## config.mk

```make
export PLATFORM = ihp-sg13g2
export DESIGN_NAME = blink_remote_ctrl
export DESIGN_NICKNAME = d
export VERILOG_FILES = /design/src/rtl/blink_remote_ctrl_pkg.sv /design/src/rtl/blink_remote_ctrl_uart_rx.sv /design/src/rtl/blink_remote_ctrl.sv
export SDC_FILE = /design/constraint.sdc
export NUM_CORES = 1
export LEC_CHECK = 0
export BUFFER_PORTS_ARGS = -buffer_cell sg13g2_buf_2
export CAP_MARGIN = 20
export CORE_ASPECT_RATIO = 1.2
export CORE_MARGIN = 20
export CORE_UTILIZATION = 50
export DETAILED_ROUTE_END_ITERATION = 12
export GPL_TIMING_DRIVEN = 0
export PLACE_DENSITY = 0.77
export REMOVE_ABC_BUFFERS = 1
export SYNTH_ARGS = -nofsm -noshare
export SYNTH_HDL_FRONTEND = slang
export SYNTH_SLANG_ARGS = --single-unit
```

## constraint.sdc

```tcl
create_clock -name clk -period 2.5 [get_ports clk]
set_input_delay 0.5 -clock clk [delete_from_list [all_inputs] [get_ports clk]]
set_output_delay 0.5 -clock clk [all_outputs]
set_load 0.03 [all_outputs]
```

## src/rtl/blink_remote_ctrl_pkg.sv

```systemverilog
// Shared definitions for the UART-commanded blinker control stage:
// opcodes, FSM state encodings and the timing constants derived from
// the clock and baud rate.
package blink_remote_ctrl_pkg;

    // Command opcodes (ASCII 'E', 'M', 'P')
    localparam logic [7:0] OP_EN   = 8'h45;
    localparam logic [7:0] OP_MASK = 8'h4D;
    localparam logic [7:0] OP_PER  = 8'h50;

    // Receiver states; RX_BREAK waits for the line to go idle after a bad stop bit
    typedef enum logic [2:0] {
        RX_IDLE,
        RX_START,
        RX_DATA,
        RX_STOP,
        RX_BREAK
    } rx_state_t;

    // Command parser states
    typedef enum logic {
        P_OP,
        P_ARG
    } parser_state_t;

    // Derivations used by the top level for any parameter set
    function automatic int unsigned calc_clks_per_bit(input int unsigned clk_freq,
                                                      input int unsigned baud);
        return clk_freq / baud;
    endfunction

    function automatic int unsigned calc_ticks_10ms(input int unsigned clk_freq);
        return clk_freq / 100;
    endfunction

    function automatic int unsigned calc_default_half_cyc(input int unsigned clk_freq,
                                                          input int unsigned half_ms);
        return half_ms * (clk_freq / 1000);
    endfunction

    // Half-period for a 'P' argument: 10 ms units, an argument of 0 means 10 ms
    function automatic logic [31:0] half_from_arg(input logic [7:0]  arg,
                                                  input logic [31:0] ticks_10ms);
        logic [7:0] arg_eff;
        arg_eff = (arg == 8'd0) ? 8'd1 : arg;
        return 32'(arg_eff) * ticks_10ms;
    endfunction

    // Constants at the default 25 MHz / 115200 baud / 500 ms configuration
    localparam int unsigned CLKS_PER_BIT     = calc_clks_per_bit(25_000_000, 115_200);
    localparam int unsigned TICKS_10MS       = calc_ticks_10ms(25_000_000);
    localparam int unsigned DEFAULT_HALF_CYC = calc_default_half_cyc(25_000_000, 500);

endpackage

```

## src/rtl/blink_remote_ctrl_uart_rx.sv

```systemverilog
// 8N1 UART receiver: two-flop synchronizer on rx, mid-bit sampling,
// one-cycle byte_valid on a good stop bit, one-cycle frame_err on a bad one.
module uart_rx_core
    import blink_remote_ctrl_pkg::*;
#(
    parameter int unsigned BIT_CLKS = 10
) (
    input  logic       clk,
    input  logic       rst,
    input  logic       rx,
    output logic [7:0] byte_data,
    output logic       byte_valid,
    output logic       frame_err
);

    localparam int unsigned      CNT_W    = $clog2(BIT_CLKS + 1);
    localparam logic [CNT_W-1:0] CNT_HALF = CNT_W'(BIT_CLKS / 2 - 1);
    localparam logic [CNT_W-1:0] CNT_LAST = CNT_W'(BIT_CLKS - 1);

    logic             rx_meta;
    logic             rx_sync;
    logic             rx_prev;
    rx_state_t        state,      state_next;
    logic [CNT_W-1:0] cnt,        cnt_next;
    logic [2:0]       bit_idx,    bit_next;
    logic [7:0]       shreg,      shreg_next;
    logic             valid_next;
    logic             ferr_next;

    // Synchronize rx and keep one extra stage for falling-edge detection
    always_ff @(posedge clk) begin
        if (rst) begin
            rx_meta <= 1'b1;
            rx_sync <= 1'b1;
            rx_prev <= 1'b1;
        end else begin
            // NOTE: non-blocking so the three stages shift together on one edge.
            rx_meta <= rx;
            rx_sync <= rx_meta;
            rx_prev <= rx_sync;
        end
    end

    // Receiver state, bit timing and shift register
    always_ff @(posedge clk) begin
        if (rst) begin
            state      <= RX_IDLE;
            cnt        <= '0;
            bit_idx    <= '0;
            shreg      <= '0;
            byte_valid <= 1'b0;
            frame_err  <= 1'b0;
        end else begin
            state      <= state_next;
            cnt        <= cnt_next;
            bit_idx    <= bit_next;
            shreg      <= shreg_next;
            byte_valid <= valid_next;
            frame_err  <= ferr_next;
        end
    end

    // Next-state logic: sample mid-bit, shift LSB first, check the stop bit
    always_comb begin
        // NOTE: every signal gets a default first so no path infers a latch.
        state_next = state;
        cnt_next   = cnt;
        bit_next   = bit_idx;
        shreg_next = shreg;
        valid_next = 1'b0;
        ferr_next  = 1'b0;
        unique case (state)
            RX_IDLE: begin
                if (rx_prev && !rx_sync) begin
                    state_next = RX_START;
                    cnt_next   = '0;
                    bit_next   = '0;
                end
            end
            RX_START: begin
                if (cnt == CNT_HALF) begin
                    cnt_next   = '0;
                    // Line back high at mid start bit: a glitch, not a frame
                    state_next = rx_sync ? RX_IDLE : RX_DATA;
                end else begin
                    cnt_next = cnt + CNT_W'(1);
                end
            end
            RX_DATA: begin
                if (cnt == CNT_LAST) begin
                    cnt_next   = '0;
                    shreg_next = {rx_sync, shreg[7:1]};
                    if (bit_idx == 3'd7) begin
                        state_next = RX_STOP;
                    end else begin
                        bit_next = bit_idx + 3'd1;
                    end
                end else begin
                    cnt_next = cnt + CNT_W'(1);
                end
            end
            RX_STOP: begin
                if (cnt == CNT_LAST) begin
                    cnt_next = '0;
                    if (rx_sync) begin
                        valid_next = 1'b1;
                        state_next = RX_IDLE;
                    end else begin
                        ferr_next  = 1'b1;
                        state_next = RX_BREAK;
                    end
                end else begin
                    cnt_next = cnt + CNT_W'(1);
                end
            end
            RX_BREAK: begin
                if (rx_sync) begin
                    state_next = RX_IDLE;
                end
            end
            default: state_next = RX_IDLE;
        endcase
    end

    assign byte_data = shreg;

endmodule

```

## src/rtl/blink_remote_ctrl.sv

```systemverilog
// UART-commanded configuration for the LED blinker: decodes 2-byte
// (opcode, argument) commands and owns half_period, blink_en and led_mask.
module blink_remote_ctrl
    import blink_remote_ctrl_pkg::*;
#(
    parameter int unsigned CLK_FREQ        = 25_000_000,
    parameter int unsigned BAUD            = 115_200,
    parameter int unsigned DEFAULT_HALF_MS = 500
) (
    input  logic        clk,
    input  logic        rst,
    input  logic        rx,
    output logic [31:0] half_period,
    output logic        blink_en,
    output logic [7:0]  led_mask,
    output logic        cmd_valid,
    output logic        cmd_err,
    output logic        frame_err
);

    localparam int unsigned BIT_CLKS       = calc_clks_per_bit(CLK_FREQ, BAUD);
    localparam logic [31:0] TMO_TICKS      = 32'(calc_ticks_10ms(CLK_FREQ));
    localparam logic [31:0] RESET_HALF_CYC = 32'(calc_default_half_cyc(CLK_FREQ, DEFAULT_HALF_MS));

    logic [7:0]    byte_data;
    logic          byte_valid;
    parser_state_t p_state, p_next;
    logic [7:0]    op_reg,  op_next;
    logic [31:0]   tmo_cnt, tmo_next;
    logic [31:0]   hp_next;
    logic          en_next;
    logic [7:0]    mask_next;
    logic          valid_next;
    logic          err_next;

    uart_rx_core #(
        .BIT_CLKS (BIT_CLKS)
    ) u_rx (
        .clk        (clk),
        .rst        (rst),
        .rx         (rx),
        .byte_data  (byte_data),
        .byte_valid (byte_valid),
        .frame_err  (frame_err)
    );

    // Parser state, timeout counter and blinker configuration registers
    always_ff @(posedge clk) begin
        if (rst) begin
            p_state     <= P_OP;
            op_reg      <= '0;
            tmo_cnt     <= '0;
            half_period <= RESET_HALF_CYC;
            blink_en    <= 1'b1;
            led_mask    <= 8'h01;
            cmd_valid   <= 1'b0;
            cmd_err     <= 1'b0;
        end else begin
            p_state     <= p_next;
            op_reg      <= op_next;
            tmo_cnt     <= tmo_next;
            half_period <= hp_next;
            blink_en    <= en_next;
            led_mask    <= mask_next;
            cmd_valid   <= valid_next;
            cmd_err     <= err_next;
        end
    end

    // Opcode/argument sequencing; a received argument takes priority over the timeout
    always_comb begin
        p_next     = p_state;
        op_next    = op_reg;
        tmo_next   = tmo_cnt;
        hp_next    = half_period;
        en_next    = blink_en;
        mask_next  = led_mask;
        valid_next = 1'b0;
        err_next   = 1'b0;
        unique case (p_state)
            P_OP: begin
                if (byte_valid) begin
                    op_next  = byte_data;
                    tmo_next = '0;
                    p_next   = P_ARG;
                end
            end
            P_ARG: begin
                if (byte_valid) begin
                    p_next     = P_OP;
                    valid_next = 1'b1;
                    case (op_reg)
                        OP_EN:   en_next   = byte_data[0];
                        OP_MASK: mask_next = byte_data;
                        OP_PER:  hp_next   = half_from_arg(byte_data, TMO_TICKS);
                        default: begin
                            // Unknown opcode: argument consumed, nothing applied
                            valid_next = 1'b0;
                            err_next   = 1'b1;
                        end
                    endcase
                end else if (tmo_cnt == TMO_TICKS - 32'd1) begin
                    err_next = 1'b1;
                    p_next   = P_OP;
                end else begin
                    tmo_next = tmo_cnt + 32'd1;
                end
            end
            default: p_next = P_OP;
        endcase
    end

endmodule

```

## ihp-sg13g2_excerpts/config.mk

```make
# From ihp-sg13g2/config.mk (excerpt)
# The design's config.mk overrides what is set with ?=.
export DONT_USE_CELLS += \
sg13g2_lgcp_1 \
sg13g2_sighold \
sg13g2_slgcp_1 \
sg13g2_dfrbp_2
export CORE_MARGIN ?= 17.5
export PLACE_DENSITY ?= 0.65
export MIN_ROUTING_LAYER    ?= Metal2
export MAX_ROUTING_LAYER    ?= Metal5
```

## ihp-sg13g2_excerpts/tech.lef

```lef
# From ihp-sg13g2/lef/sg13g2_tech.lef (excerpt)
LAYER Metal1
  TYPE ROUTING ;
  DIRECTION HORIZONTAL ;
  PITCH 0.42 ;
  WIDTH 0.16 ;
END Metal1
LAYER Metal2
  TYPE ROUTING ;
  DIRECTION VERTICAL ;
  PITCH 0.48 ;
  WIDTH 0.20 ;
END Metal2
LAYER Metal3
  TYPE ROUTING ;
  DIRECTION HORIZONTAL ;
  PITCH 0.42 ;
  WIDTH 0.20 ;
END Metal3
LAYER Metal4
  TYPE ROUTING ;
  DIRECTION VERTICAL ;
  PITCH 0.48 ;
  WIDTH 0.20 ;
END Metal4
LAYER Metal5
  TYPE ROUTING ;
  DIRECTION HORIZONTAL ;
  PITCH 0.42 ;
  WIDTH 0.20 ;
END Metal5
# From ihp-sg13g2/lef/sg13g2_stdcell.lef (excerpt)
SITE CoreSite
  CLASS CORE ;
  SIZE 0.48 BY 3.78 ;
END CoreSite
```

## ihp-sg13g2_excerpts/setRC.tcl

```tcl
# From ihp-sg13g2/setRC.tcl (excerpt)
# kohm/um and pF/um, for estimates until the routed wires are extracted.
set_layer_rc -layer Metal2 -resistance 2.53519E-03 -capacitance 1.69121E-04
set_layer_rc -layer Metal3 -resistance 1.54329E-03 -capacitance 1.82832E-04
set_layer_rc -layer Metal4 -resistance 6.31424E-04 -capacitance 1.66454E-04
set_layer_rc -layer Metal5 -resistance 6.84051E-04 -capacitance 8.57431E-05
set_wire_rc -signal -resistance 2.07259E-03 -capacitance 1.73072E-04
set_wire_rc -clock -resistance 2.48603E-03 -capacitance 1.44812E-04
```

## ihp-sg13g2_excerpts/cells.lib

```liberty
/* Parts of the Liberty data used for synthesis and timing (excerpt, values as in the source).
   Cells: for some kinds of gate, the type with the most instances after synthesis (run 1). Some
   cells of the worst setup path after synthesis (run 1) are included. Some of that path's arcs have
   their delay table, with only the index points near the path's slews and loads. Where several
   tables fit an arc's edges, the slowest sets its delay; tables that set no delay on this path are
   left out. Other cells, attributes and tables are omitted. */
/* ihp-sg13g2/lib/sg13g2_stdcell_typ_1p20V_25C.lib */
library (sg13g2_stdcell_typ_1p20V_25C) {
  delay_model : table_lookup;
  capacitive_load_unit (1,pf);
  leakage_power_unit : "1pW";
  time_unit : "1ns";
  voltage_unit : "1V";
  input_threshold_pct_fall : 50;
  input_threshold_pct_rise : 50;
  nom_temperature : 25;
  nom_voltage : 1.2;
  output_threshold_pct_fall : 50;
  output_threshold_pct_rise : 50;
  slew_lower_threshold_pct_fall : 20;
  slew_lower_threshold_pct_rise : 20;
  slew_upper_threshold_pct_fall : 80;
  slew_upper_threshold_pct_rise : 80;
  operating_conditions (sg13g2_stdcell_typ_1p20V_25C) {
    process : 1;
    temperature : 25;
    voltage : 1.2;
  }
  lu_table_template (TIMING_DELAY_7x7ds1) {
    variable_1 : input_net_transition;
    variable_2 : total_output_net_capacitance;
  }
  cell (sg13g2_dfrbpq_1) {
    area : 48.9888;
    cell_leakage_power : 510.516;
    pin (Q) {
      direction : "output";
      function : "IQ";
      timing () {
        related_pin : "CLK";
        timing_sense : non_unate;
        timing_type : rising_edge;
        cell_rise (TIMING_DELAY_7x7ds1) {
          index_1 ("0.0186, 0.0966, 0.174");
          index_2 ("0.001, 0.0234, 0.039");
          values ( \
            "0.156312, 0.221556, 0.264872", \
            "0.193883, 0.259702, 0.303134", \
            "0.219552, 0.28525, 0.328671" \
          );
        }
      }
    }
    pin (CLK) {
      direction : "input";
      capacitance : 0.00276968;
    }
    pin (D) {
      direction : "input";
      capacitance : 0.00141962;
    }
    pin (RESET_B) {
      direction : "input";
      capacitance : 0.00508666;
    }
    ff (IQ,IQN) {
      clear : "RESET_B'";
      clocked_on : "CLK";
      next_state : "D";
    }
  }
  cell (sg13g2_mux2_1) {
    area : 18.144;
    pin (X) {
      direction : "output";
      function : "(!S*A0)+(S*A1)";
      timing () {
        related_pin : "S";
        timing_sense : negative_unate;
        timing_type : combinational;
        when : "(A0 * !A1)";
        cell_rise (TIMING_DELAY_7x7ds1) {
          index_1 ("0.0186, 0.0966, 0.174");
          index_2 ("0.001, 0.0234");
          values ( \
            "0.115562, 0.184804", \
            "0.148863, 0.218209", \
            "0.169573, 0.238893" \
          );
        }
      }
    }
    pin (A0) {
      direction : "input";
      capacitance : 0.00278055;
    }
    pin (A1) {
      direction : "input";
      capacitance : 0.00288461;
    }
    pin (S) {
      direction : "input";
      capacitance : 0.00505031;
    }
  }
  cell (sg13g2_nand2_1) {
    area : 7.2576;
    cell_leakage_power : 81.2456;
    pin (Y) {
      direction : "output";
      function : "!(A*B)";
    }
    pin (A) {
      direction : "input";
      capacitance : 0.00288593;
    }
    pin (B) {
      direction : "input";
      capacitance : 0.00297812;
    }
  }
  cell (sg13g2_nand4_1) {
    area : 10.8864;
    pin (Y) {
      direction : "output";
      function : "!(A*B*C*D)";
      timing () {
        related_pin : "D";
        timing_sense : negative_unate;
        timing_type : combinational;
        cell_fall (TIMING_DELAY_7x7ds1) {
          index_1 ("0.0186, 0.0966");
          index_2 ("0.001, 0.0234");
          values ( \
            "0.0829563, 0.26089", \
            "0.108794, 0.289985" \
          );
        }
      }
    }
    pin (A) {
      direction : "input";
      capacitance : 0.00287103;
    }
    pin (B) {
      direction : "input";
      capacitance : 0.00301034;
    }
    pin (C) {
      direction : "input";
      capacitance : 0.00302907;
    }
    pin (D) {
      direction : "input";
      capacitance : 0.00299934;
    }
  }
  cell (sg13g2_nor2_1) {
    area : 7.2576;
    cell_leakage_power : 82.9235;
    pin (Y) {
      direction : "output";
      function : "!(A+B)";
    }
    pin (A) {
      direction : "input";
      capacitance : 0.00304068;
    }
    pin (B) {
      direction : "input";
      capacitance : 0.00291906;
    }
  }
  cell (sg13g2_nor3_2) {
    area : 16.3296;
    pin (Y) {
      direction : "output";
      function : "!(A+B+C)";
      timing () {
        related_pin : "B";
        timing_sense : negative_unate;
        timing_type : combinational;
        cell_rise (TIMING_DELAY_7x7ds1) {
          index_1 ("0.0186, 0.0966, 0.174, 0.3294");
          index_2 ("0.001, 0.0468");
          values ( \
            "0.0646975, 0.269395", \
            "0.0892436, 0.298488", \
            "0.103805, 0.324675", \
            "0.121817, 0.374676" \
          );
        }
      }
    }
    pin (A) {
      direction : "input";
      capacitance : 0.00575969;
    }
    pin (B) {
      direction : "input";
      capacitance : 0.0057518;
    }
    pin (C) {
      direction : "input";
      capacitance : 0.00557185;
    }
  }
}
```

## Word level (Yosys, flattened, before mapping)

Index checks and enable logic that the tools add are counted.

- Multiply operators: 1
- Eq/ne operators: 21
- Add/subtract/negate cells: 3
- Bitwise gates (word level): 4
- Mux-type cells: 32
- Div/mod/pow operators: 0
- $lt $le $gt $ge: 0
- Shifts and indexed selects: 0
- Reductions and logical operators: 20

Operator list:

| kind | count |
|---|---|
| two-way mux 32 bit | 3 |
| case mux 32 bit (2 select lines) | 1 |
| adder 32 x 1 -> 32 bit, second input constant | 1 |
| == test 32 x 18 -> 1 bit, second input constant | 1 |
| == test 8 x 7 -> 1 bit, second input constant | 4 |
| two-way mux 8 bit | 4 |
| two-way mux 3 bit | 10 |
| case mux 8 bit (3 select lines) | 1 |
| multiplier 8 x 14 -> 22 bit, second input constant | 1 |
| case mux 3 bit (5 select lines) | 1 |
| != test 2 x 1 -> 1 bit, second input constant | 7 |
| AND reduction 3 bit | 4 |
| two-way mux 1 bit | 9 |
| OR reduction 3 bit | 3 |
| adder 8 x 1 -> 8 bit, second input constant | 1 |
| == test 8 bit, second input constant | 1 |
| zero test 8 bit | 1 |
| == test 3 x 2 -> 1 bit, second input constant | 2 |
| == test 3 bit, second input constant | 2 |
| != test 2 bit, second input constant | 3 |
| case mux 3 bit (2 select lines) | 1 |
| AND reduction 2 bit | 3 |
| AND reduction 6 bit | 1 |
| inverter 1 bit | 4 |
| other kinds (11) | 12 |

- Bits in registers: 101
- Bits of input ports: 3
- Latch bits: 0
- Word-level logic and storage cells: 98
- Memory bits (writable): 0
- Memories kept: 0
- Output and inout bits: 44
- Memory bits (read-only): 0

## Depth between registers and ports, before layout

Gate-level depths: netlist (run 1).

- Depth after elaboration: 4
- Mapped depth: 14
- Gate-level depth less buffers: 10

## By module

Synthesis (run 1) repeated with hierarchy kept, for this count alone.

- Cell total of the unflattened synthesis: 955
- Area total of the unflattened synthesis: 13,133.6 sq um

Modules (own cells, without submodules):

| module | times used | area an instance (sq um) | cells an instance |
|---|---|---|---|
| blink_remote_ctrl | 1 | 10,504.7 | 791 |
| uart_rx_core | 1 | 2,629.0 | 164 |

## Least setup slack after synthesis (run 1)

Ideal clock, no wire load.

- Path kind: reg2reg
- From: register tmo_cnt[1]
- To: register tmo_cnt[31]
- Period minus slack after synthesis: 1,890 ps
- Path slack: 610 ps
- Library setup time: 123 ps
- Arrival: 1,767 ps
- Required time: 2,377 ps
- Cell stages (with the launch flop): 13
- Cells stage by stage: dfrbpq_1 > and4_2 > and4_1 > buf_8 > nand4_1 > nor3_2 > and3_1 > buf_8 > nand4_1 > nor2_2 > nand3_1 > mux2_1 > nor2_2

- Word-level cells in the longest chain between the ends: 4
- Elaborated cells on any way between the ends: 7
- Those cells by class: 1 x add/sub; 2 x eq/ne; 3 x mux; 1 x reduce/logical

Ends and longest elaborated chain:

| what | RTL line | source |
|---|---|---|
| start: declaration | blink_remote_ctrl.sv:29 | `logic [31:0] tmo_cnt, tmo_next;` |
| start signal: assignment | blink_remote_ctrl.sv:61 | `tmo_cnt <= tmo_next;` |
| adder 32 x 1 -> 32 bit | blink_remote_ctrl.sv:106 | `tmo_next = tmo_cnt + 32'd1;` |
| two-way mux 32 bit | blink_remote_ctrl.sv:102 | `end else if (tmo_cnt == TMO_TICKS - 32'd1) begin` |
| two-way mux 32 bit | blink_remote_ctrl.sv:89 | `if (byte_valid) begin` |
| case mux 32 bit (2 select lines) | blink_remote_ctrl.sv:80 | `unique case (p_state)` |

Parallel ways exist; a longest one is shown, timed or not. The select of a mux whose other input is x is not followed.
A chain may end at the register's enable or synchronous reset.

## Worst setup path after layout (run 1)

- From: register u_rx.shreg[4], in the netlist u_rx.byte_data[4]
- To: register half_period[25]

- Word-level cells in the longest chain between the ends: 3

Ends and longest elaborated chain:

| what | RTL line | source |
|---|---|---|
| start: declaration | blink_remote_ctrl_uart_rx.sv:26 | `logic [7:0] shreg, shreg_next;` |
| start signal: assignment | blink_remote_ctrl_uart_rx.sv:57 | `shreg <= shreg_next;` |
| zero test 8 bit | blink_remote_ctrl_pkg.sv:45 | `arg_eff = (arg == 8'd0) ? 8'd1 : arg;` |
| two-way mux 8 bit * | blink_remote_ctrl_pkg.sv:45 |  |
| multiplier 8 x 14 -> 22 bit * | blink_remote_ctrl_pkg.sv:46 | `return 32'(arg_eff) * ticks_10ms;` |
| end signal: assignment | blink_remote_ctrl.sv:62 | `half_period <= hp_next;` |
| end: declaration | blink_remote_ctrl.sv:13 | `output logic [31:0] half_period,` |

Mark *: on every way between the ends. The rest lies on a longest branch, timed or not.

## The excerpt's cells in the synthesized netlist (run 1)

Instances and area:

| cell | count | area of all instances (sq um) |
|---|---|---|
| nor2_1 | 120 | 870.9 |
| nand2_1 | 112 | 812.9 |
| dfrbpq_1 | 101 | 4,947.9 |
| nand4_1 | 12 | 130.6 |
| mux2_1 | 9 | 163.3 |
| nor3_2 | 1 | 16.3 |
| types not in the excerpt (33) | 600 | 6,039.5 |
| all cells | 955 | 12,981.4 |

## Cell delays on the worst setup path before layout (run 1)

Ideal clock, no wire load.

- Path kind: reg2reg
- Launch clock arrival: 0.0000 ns

Arc by arc:

| cell | arc | transitions | input slew (ns) | load capacitance (pF) | cell delay (ns) |
|---|---|---|---|---|---|
| dfrbpq_1 | CLK->Q | rise->rise | 0.0000 | 0.0144 | 0.1862 |
| and4_2 | B->X | rise->rise | 0.0685 | 0.0080 | 0.1909 |
| and4_1 | D->X | rise->rise | 0.0520 | 0.0087 | 0.1802 |
| buf_8 | A->X | rise->rise | 0.0610 | 0.0213 | 0.0844 |
| nand4_1 | D->Y | rise->fall | 0.0261 | 0.0116 | 0.1698 |
| nor3_2 | B->Y | fall->rise | 0.1659 | 0.0147 | 0.1681 |
| and3_1 | C->X | rise->rise | 0.1400 | 0.0087 | 0.1701 |
| buf_8 | A->X | rise->rise | 0.0550 | 0.0149 | 0.0790 |
| nand4_1 | D->Y | rise->fall | 0.0228 | 0.0106 | 0.1602 |
| nor2_2 | B->Y | fall->rise | 0.1534 | 0.0096 | 0.0958 |
| nand3_1 | C->Y | rise->fall | 0.0796 | 0.0050 | 0.1023 |
| mux2_1 | S->X | fall->rise | 0.0740 | 0.0058 | 0.1539 |
| nor2_2 | B->Y | rise->fall | 0.0423 | 0.0014 | 0.0262 |

- Arrival: 1.7671 ns
- Required time: 2.3767 ns
- Path slack: 0.6096 ns

==> flow_metrics.tcl, run 1 <==
set metrics [dict create \
    rows 45 \
    track_usage_pct 9.08 \
    worstSkewPairLatency_ns 0.30 \
    place.gp.congestion 0.486 \
    die_y_um 217 \
    fmax_mhz 431 \
    final_core_util_pct 60.0 \
    htree_levels 4 \
    worst_pin_slew_ns 0.437 \
    largest-register "tmo_cnt" \
    largest_registers "tmo_cnt x32, half_period x22" \
    die_width_um 187 \
    coreArea_um2 25000 \
    wire_per_inst_um 23.6 \
    crit_path_max_incr_delay_ns 0.23 \
    maxCapViolations 0 \
    via_count 7160 \
    fin_ws_ns 0.180 \
    end_kind "register" \
    grt_overflow 0 \
    dpl.cell_count 1116 \
    yosys_warnings 1 \
    synth_area_per_cell_um2 13.6 \
    viasPerCell 6.22 \
    worst-endpoint-required_ns 2.66 \
    powerDensity_nw_per_um2 249 \
    setup_viol 0 \
    nWellTaps 0 \
    cp_cell_sequence "buf_2, buf_2, buf_2, xor2_1, mux2_1, a21oi_1, a21oi_2, nor4_1, nor4_2, a221oi_1, a221oi_1, nor3_1" \
    path_max_fanout 8 \
    hold_violations 0 \
    netlist_instances 955 \
    grt_start_max_net_pins 17 \
    crit_top_cell "buf_2" \
    crit_slowest_cell "nor4_1" \
    fin_crit_ns 2.32 \
    n_antenna_cell 0 \
    r2r-start "u_rx.byte_data[4]" \
    slew_viol_final 0 \
    wirelength_mm 27.2 \
    drive_gt1_share_pct 6.51 \
    drcViolationCount 0 \
    cts_tree "done" \
    path_clk_slew_ns 0.03 \
    initial_core_util_pct 52.0 \
    grt_pass1_wl_mm 43.6 \
    netlist_area_um2 13000 \
    grt_pass1_vias 6764 \
    min_from "u_rx.rx_meta" \
    clock_tree.buffer_depth 2 \
    yosysSeqAreaShare_pct 38.1 \
    postCtsHoldBufs 0 \
    fin_skew_ns 0.00388 \
    ff2ff_path_depth 12 \
    cts-root-buf "buf_8" \
    crit_type "reg -> reg" \
    nFillCells 1418 \
    startpoint "u_rx.byte_data[4]" \
    ys_ff_latch 101 \
    dp_hpwl_mm 21.1 \
    status "finished with violations" \
    slew_headroom_pct 82.6 \
    min_period_over_period_pct 92.8 \
    drv_fanout 1 \
    cts.sinks 101 \
    stdcell_count 1152 \
    ioPinCount 47 \
    synth_ff_type "dfrbpq_1" \
    syn_to_final_growth_pct 15.5 \
    leakagePower_nw 681 \
    hp-class "reg -> reg" \
    ys_types 39 \
    pre_cts_slack_ns -0.188 \
    multi_input_area_um2 7120 \
    dr.pass1.iters 5 \
    finalNetCount 1146 \
    first_iter_violations 560 \
    seqCellArea_um2 4950 \
    violations "fanout limit" \
    hold-path-endpoint "u_rx.rx_sync" \
    drtAntennaViolNets 0 \
    worstHoldPathCells 1 \
    r2r_setup_slack_ns 0.18 \
    dieArea_um2 40500 \
    critPathArrivalTime_ns 2.48 \
    r2r-end "half_period[25]" \
    antenna_found_initial 0 \
    io_buffers 36 \
    largest_reg_flops 32 \
    numCtsBuffers 17 \
    critPathLaunchType "register" \
    ir_drop_mv 7.29 \
]
worst max-delay path by stage:
stage | end | slack [ns] | cells past startpoint
after floorplan | half_period[23] | 0.22 | 10
after global placement | half_period[23] | -0.72 | 10
after detailed placement | half_period[23] | -0.19 | 13
after CTS | half_period[25] | 0.02 | 12
after global routing | half_period[20] | -0.005 | 13
final | half_period[25] | 0.18 | 12
kinds of logic (layout without fill, tap and decap cells):
family                 Yosys count  count (layout)  synth area share [%]
buffers and inverters          116             204                  7.11
AND/OR/NAND/NOR                431             431                  28.2
multiplexers                    11              11                  1.84
other                            2             111                 0.112
AO/OA/AOI/OAI                  230             230                  17.5
flip-flops                     101             101                  38.1
XOR/XNOR                        64              64                  7.16
per-layer routing:
layer	routed length, um	vias up	track usage, %
Metal1	-	3605	-
Metal2	14500	3246	24.4
Metal3	10700	305	12.8
Metal4	1940	4	0.139
Metal5	48	-	0
through the flow:
step / total power (W) / instance area, um2 / hold WS, ns / setup TNS (ns)
4_1_cts: 0.00376 / 14900 / 0.286 / 0
5_1_grt: 0.00384 / 15000 / 0.298 / -0.00589
3_5_place_dp: 0.00228 / 14100 / 0.274 / -0.273
2_1_floorplan: 0.00225 / 13000 / 0.266 / 0
6_report: 0.00374 / 15000 / 0.284 / 0
3_3_place_gp: 0.00227 / 13300 / 0.269 / -7.75
layout by cell type (no fill, tap or decap), drive strengths merged:
master / count
inv: 40
nor2b: 18
nand2b: 17
o21ai: 97
xnor2: 37
or2: 14
buf: 164
a21o: 15
and2: 31
nand3: 33
dfrbpq: 101
or4: 4
nand2: 112
nand3b: 3
xor2: 27
tielo: 10
or3: 2
tiehi: 101
nand4: 12
a21oi: 83
nor4: 16
and3: 7
and4: 5
nor2: 122
mux4: 2
a22oi: 17
a221oi: 18
mux2: 9
nor3: 35
worst max-delay path: cells and delay by family, from the launching register on:
| family | cells | cell delay, ns |
|---|---|---|
| AO/OA/AOI/OAI | 4 | 0.63 |
| buffers and inverters | 3 | 0.47 |
| AND/OR/NAND/NOR | 3 | 0.44 |
| XOR/XNOR | 1 | 0.22 |
| flip-flops | 1 | 0.21 |
| multiplexers | 1 | 0.21 |
synthesized netlist by cell type, types with 2 or more instances:
library cell | count | share of area [%]
nor2_1 | 120 | 6.7
nand2_1 | 112 | 6.3
dfrbpq_1 | 101 | 38
o21ai_1 | 97 | 6.8
a21oi_1 | 83 | 5.8
buf_1 | 60 | 3.4
xnor2_1 | 37 | 4.1
nor3_1 | 34 | 2.4
nand3_1 | 33 | 2.3
and2_1 | 31 | 2.2
inv_1 | 27 | 1.1
xor2_1 | 27 | 3.0
a221oi_1 | 18 | 2.0
nor2b_1 | 18 | 1.3
a22oi_1 | 17 | 1.4
buf_2 | 17 | 1.2
nand2b_1 | 17 | 1.2
a21o_1 | 15 | 1.5
nor4_1 | 15 | 1.3
or2_1 | 14 | 0.98
nand4_1 | 12 | 1.0
mux2_1 | 9 | 1.3
and3_1 | 7 | 0.68
buf_4 | 6 | 0.67
and4_1 | 4 | 0.45
buf_8 | 3 | 0.55
nand3b_1 | 3 | 0.29
or4_1 | 3 | 0.34
inv_2 | 2 | 0.11
mux4_1 | 2 | 0.59
nor2_2 | 2 | 0.17
or3_1 | 2 | 0.20
layout make-up:
type	instances	share of cell area, %
clock buffer	17	5.00
clock inverter	11	0.399
inverter	29	1.09
multi-input combinational	736	47.5
sequential	101	33.0
tie	111	5.37
timing repair buffer	147	7.66
report_power, final:
| group | switching (W) | total (W) | internal, W |
|---|---|---|---|
| Combinational | 0.0000800 | 0.000105 | 0.0000248 |
| Sequential | 0.00000412 | 0.00216 | 0.00216 |
| Clock | 0.000495 | 0.00147 | 0.000972 |
repair_timing:
| action | 4_1_cts | 5_1_grt |
|---|---|---|
| endpoints found under the hold margin | 0 | 0 |
| gates resized for setup | 5 | 9 |
| pin swaps | 0 | 5 |
| setup buffers | 0 | 8 |
| endpoints found under the setup margin | 2 | 7 |
Note: power is estimated with default switching activity, not from simulation.
==> inputs of run 2 (changes only) <==
--- a/config.mk
+++ b/config.mk
@@ -14,6 +14,7 @@
 export GPL_TIMING_DRIVEN = 0
 export PLACE_DENSITY = 0.77
 export REMOVE_ABC_BUFFERS = 1
+export SETUP_SLACK_MARGIN = 0.5
 export SYNTH_ARGS = -nofsm -noshare
 export SYNTH_HDL_FRONTEND = slang
 export SYNTH_SLANG_ARGS = --single-unit
==> run 2 against run 1 <==
Against the previous run:
- clock-buffer cell count did not move
- the run still ends with fanout limit unresolved
- combinational power barely moved
- critical endpoint unchanged
- cell count rose by 9.0%
==> flow_metrics.tcl, run 2 (synthesized netlist as in run 1, its figures left out) <==
set metrics [dict create \
    min_from "u_rx.rx_meta" \
    clock_tree.buffer_depth 2 \
    maxCapViolations 0 \
    critPathArrivalTime_ns 2.29 \
    worst_hold_slack_ns 0.283 \
    dp_hpwl_mm 21.1 \
    worst-endpoint-required_ns 2.67 \
    io_buffers 36 \
    slew_viol_final 0 \
    crit_path_max_incr_delay_ns 0.23 \
    cts.sinks 101 \
    hp-class "reg -> reg" \
    die_width_um 187 \
    grt_pass1_wl_mm 45.2 \
    rows 45 \
    wire_per_inst_um 25.1 \
    dr.pass1.iters 5 \
    drcViolationCount 0 \
    r2r-start "u_rx.byte_data[3]" \
    worstSkewPairLatency_ns 0.30 \
    final_common_cell "buf_1" \
    path_max_fanout 8 \
    final_core_util_pct 66.7 \
    syn_to_final_growth_pct 28.4 \
    cp_cell_sequence "buf_8, buf_8, buf_16, xor2_1, buf_1, buf_1, nand3_1, nand3_1, a21oi_1, nor3_1, nor4_2, a221oi_1, a221oi_1, nor3_1" \
    setup_viol 0 \
    fin_area_um2 16700 \
    antenna_found_initial 0 \
    place.gp.congestion 0.486 \
    crit_type "reg -> reg" \
    hold-path-endpoint "u_rx.rx_sync" \
    drive_gt1_share_pct 13.5 \
    worst_pin_slew_ns 0.275 \
    nFillCells 1239 \
    coreArea_um2 25000 \
    nWellTaps 0 \
    cts_tree "done" \
    ioPinCount 47 \
    wl_metal3_mm 11.7 \
    violations "fanout limit" \
    status "finished with violations" \
    finalNetCount 1250 \
    grt_start_max_net_pins 17 \
    final_cell_mix "buf_1, nand2_1, nor2_1" \
    hold_violations 0 \
    n_antenna_cell 0 \
    placed_cell_area_um2 14100 \
    rsz0062_at_grt "yes" \
    ff2ff_path_depth 14 \
    seqCellArea_um2 4960 \
    htree_levels 4 \
    via_count 8033 \
    drtAntennaViolNets 0 \
    grt_pass1_vias 6988 \
    fin_ws_ns 0.374 \
    path_clk_slew_ns 0.03 \
    crit_slowest_cell "nor3_1" \
    largest_reg_flops 32 \
    multi_input_area_um2 7280 \
    worstHoldPathCells 1 \
    drv_fanout 1 \
    fmax_mhz 470 \
    r2r-end "half_period[25]" \
    initial_core_util_pct 52.0 \
    end_kind "register" \
    first_iter_violations 869 \
    postCtsHoldBufs 0 \
    leakagePower_nw 628 \
    ir_drop_mv 4.37 \
    powerDensity_nw_per_um2 224 \
    largest-register "tmo_cnt" \
    die_y_um 217 \
    grt_overflow 0 \
    pre_cts_slack_ns -0.188 \
    largest_registers "tmo_cnt x32, half_period x22" \
    fin_skew_ns 0.00411 \
    fin_crit_ns 2.13 \
    slew_headroom_pct 89.0 \
    dieArea_um2 40500 \
    cts-root-buf "buf_8" \
    wl_metal4_mm 3.84 \
    crit_buf_inv 5 \
    min_period_over_period_pct 85.1 \
    r2r_setup_slack_ns 0.37 \
    numCtsBuffers 17 \
    wl_metal2_mm 15.9 \
    viasPerCell 6.40 \
    path_delay_family "simple AND/OR/NAND/NOR gates" \
    tns_ns 0 \
    wirelength_mm 31.5 \
    track_usage_pct 9.42 \
    critPathLaunchType "register" \
]
==> run 2: cell types whose count changed in the layout (fill, tap and decap cells not counted), sizes merged <==
cell  previous run  this run
buf            164       268
==> run 2: per-layer routing <==
| metal | up-vias | part of all wire [%] | track usage [%] |
|---|---|---|---|
| Metal5 | - | 0.42 | 0 |
| Metal1 | 3815 | - | - |
| Metal3 | 596 | 37 | 13.0 |
| Metal4 | 14 | 12 | 0.160 |
| Metal2 | 3608 | 50 | 25.7 |
==> run 2: worst max-delay path by stage <==
stage | endpoint | cells past startpoint | start
floorplan | half_period[23] | 10 | u_rx.byte_data[3]
global placement | half_period[23] | 10 | u_rx.byte_data[2]
detailed placement | half_period[23] | 13 | u_rx.byte_data[4]
CTS | half_period[23] | 15 | u_rx.byte_data[5]
global route | half_period[25] | 14 | u_rx.byte_data[3]
finish | half_period[25] | 14 | u_rx.byte_data[3]
==> run 2: what timing repair did <==
action	CTS	global route
setup buffers	59	53
pin swaps	22	51
setup endpoints to repair	17	25
resized for setup	72	105
==> run 2: stage by stage <==
stage	std cells	total power (W)
floorplan	977	0.00225
global placement	1013	0.00227
detailed placement	1116	0.00228
CTS	1203	0.00376
global route	1256	0.00384
finish	1256	0.00374
==> run 2: layout make-up <==
class | count | area share, %
multi-input combinational | 736 | 43.7
sequential | 101 | 29.7
timing repair buffer | 251 | 15.8
tie | 111 | 4.83
clock buffer | 17 | 4.49
inverter | 29 | 1.11
clock inverter | 11 | 0.359
==> run 2: power by group <==
part           internal, W  switching (W)  total [W]
clock network     0.000971       0.000500    0.00147
registers          0.00216     0.00000405    0.00216
logic            0.0000252      0.0000805   0.000106
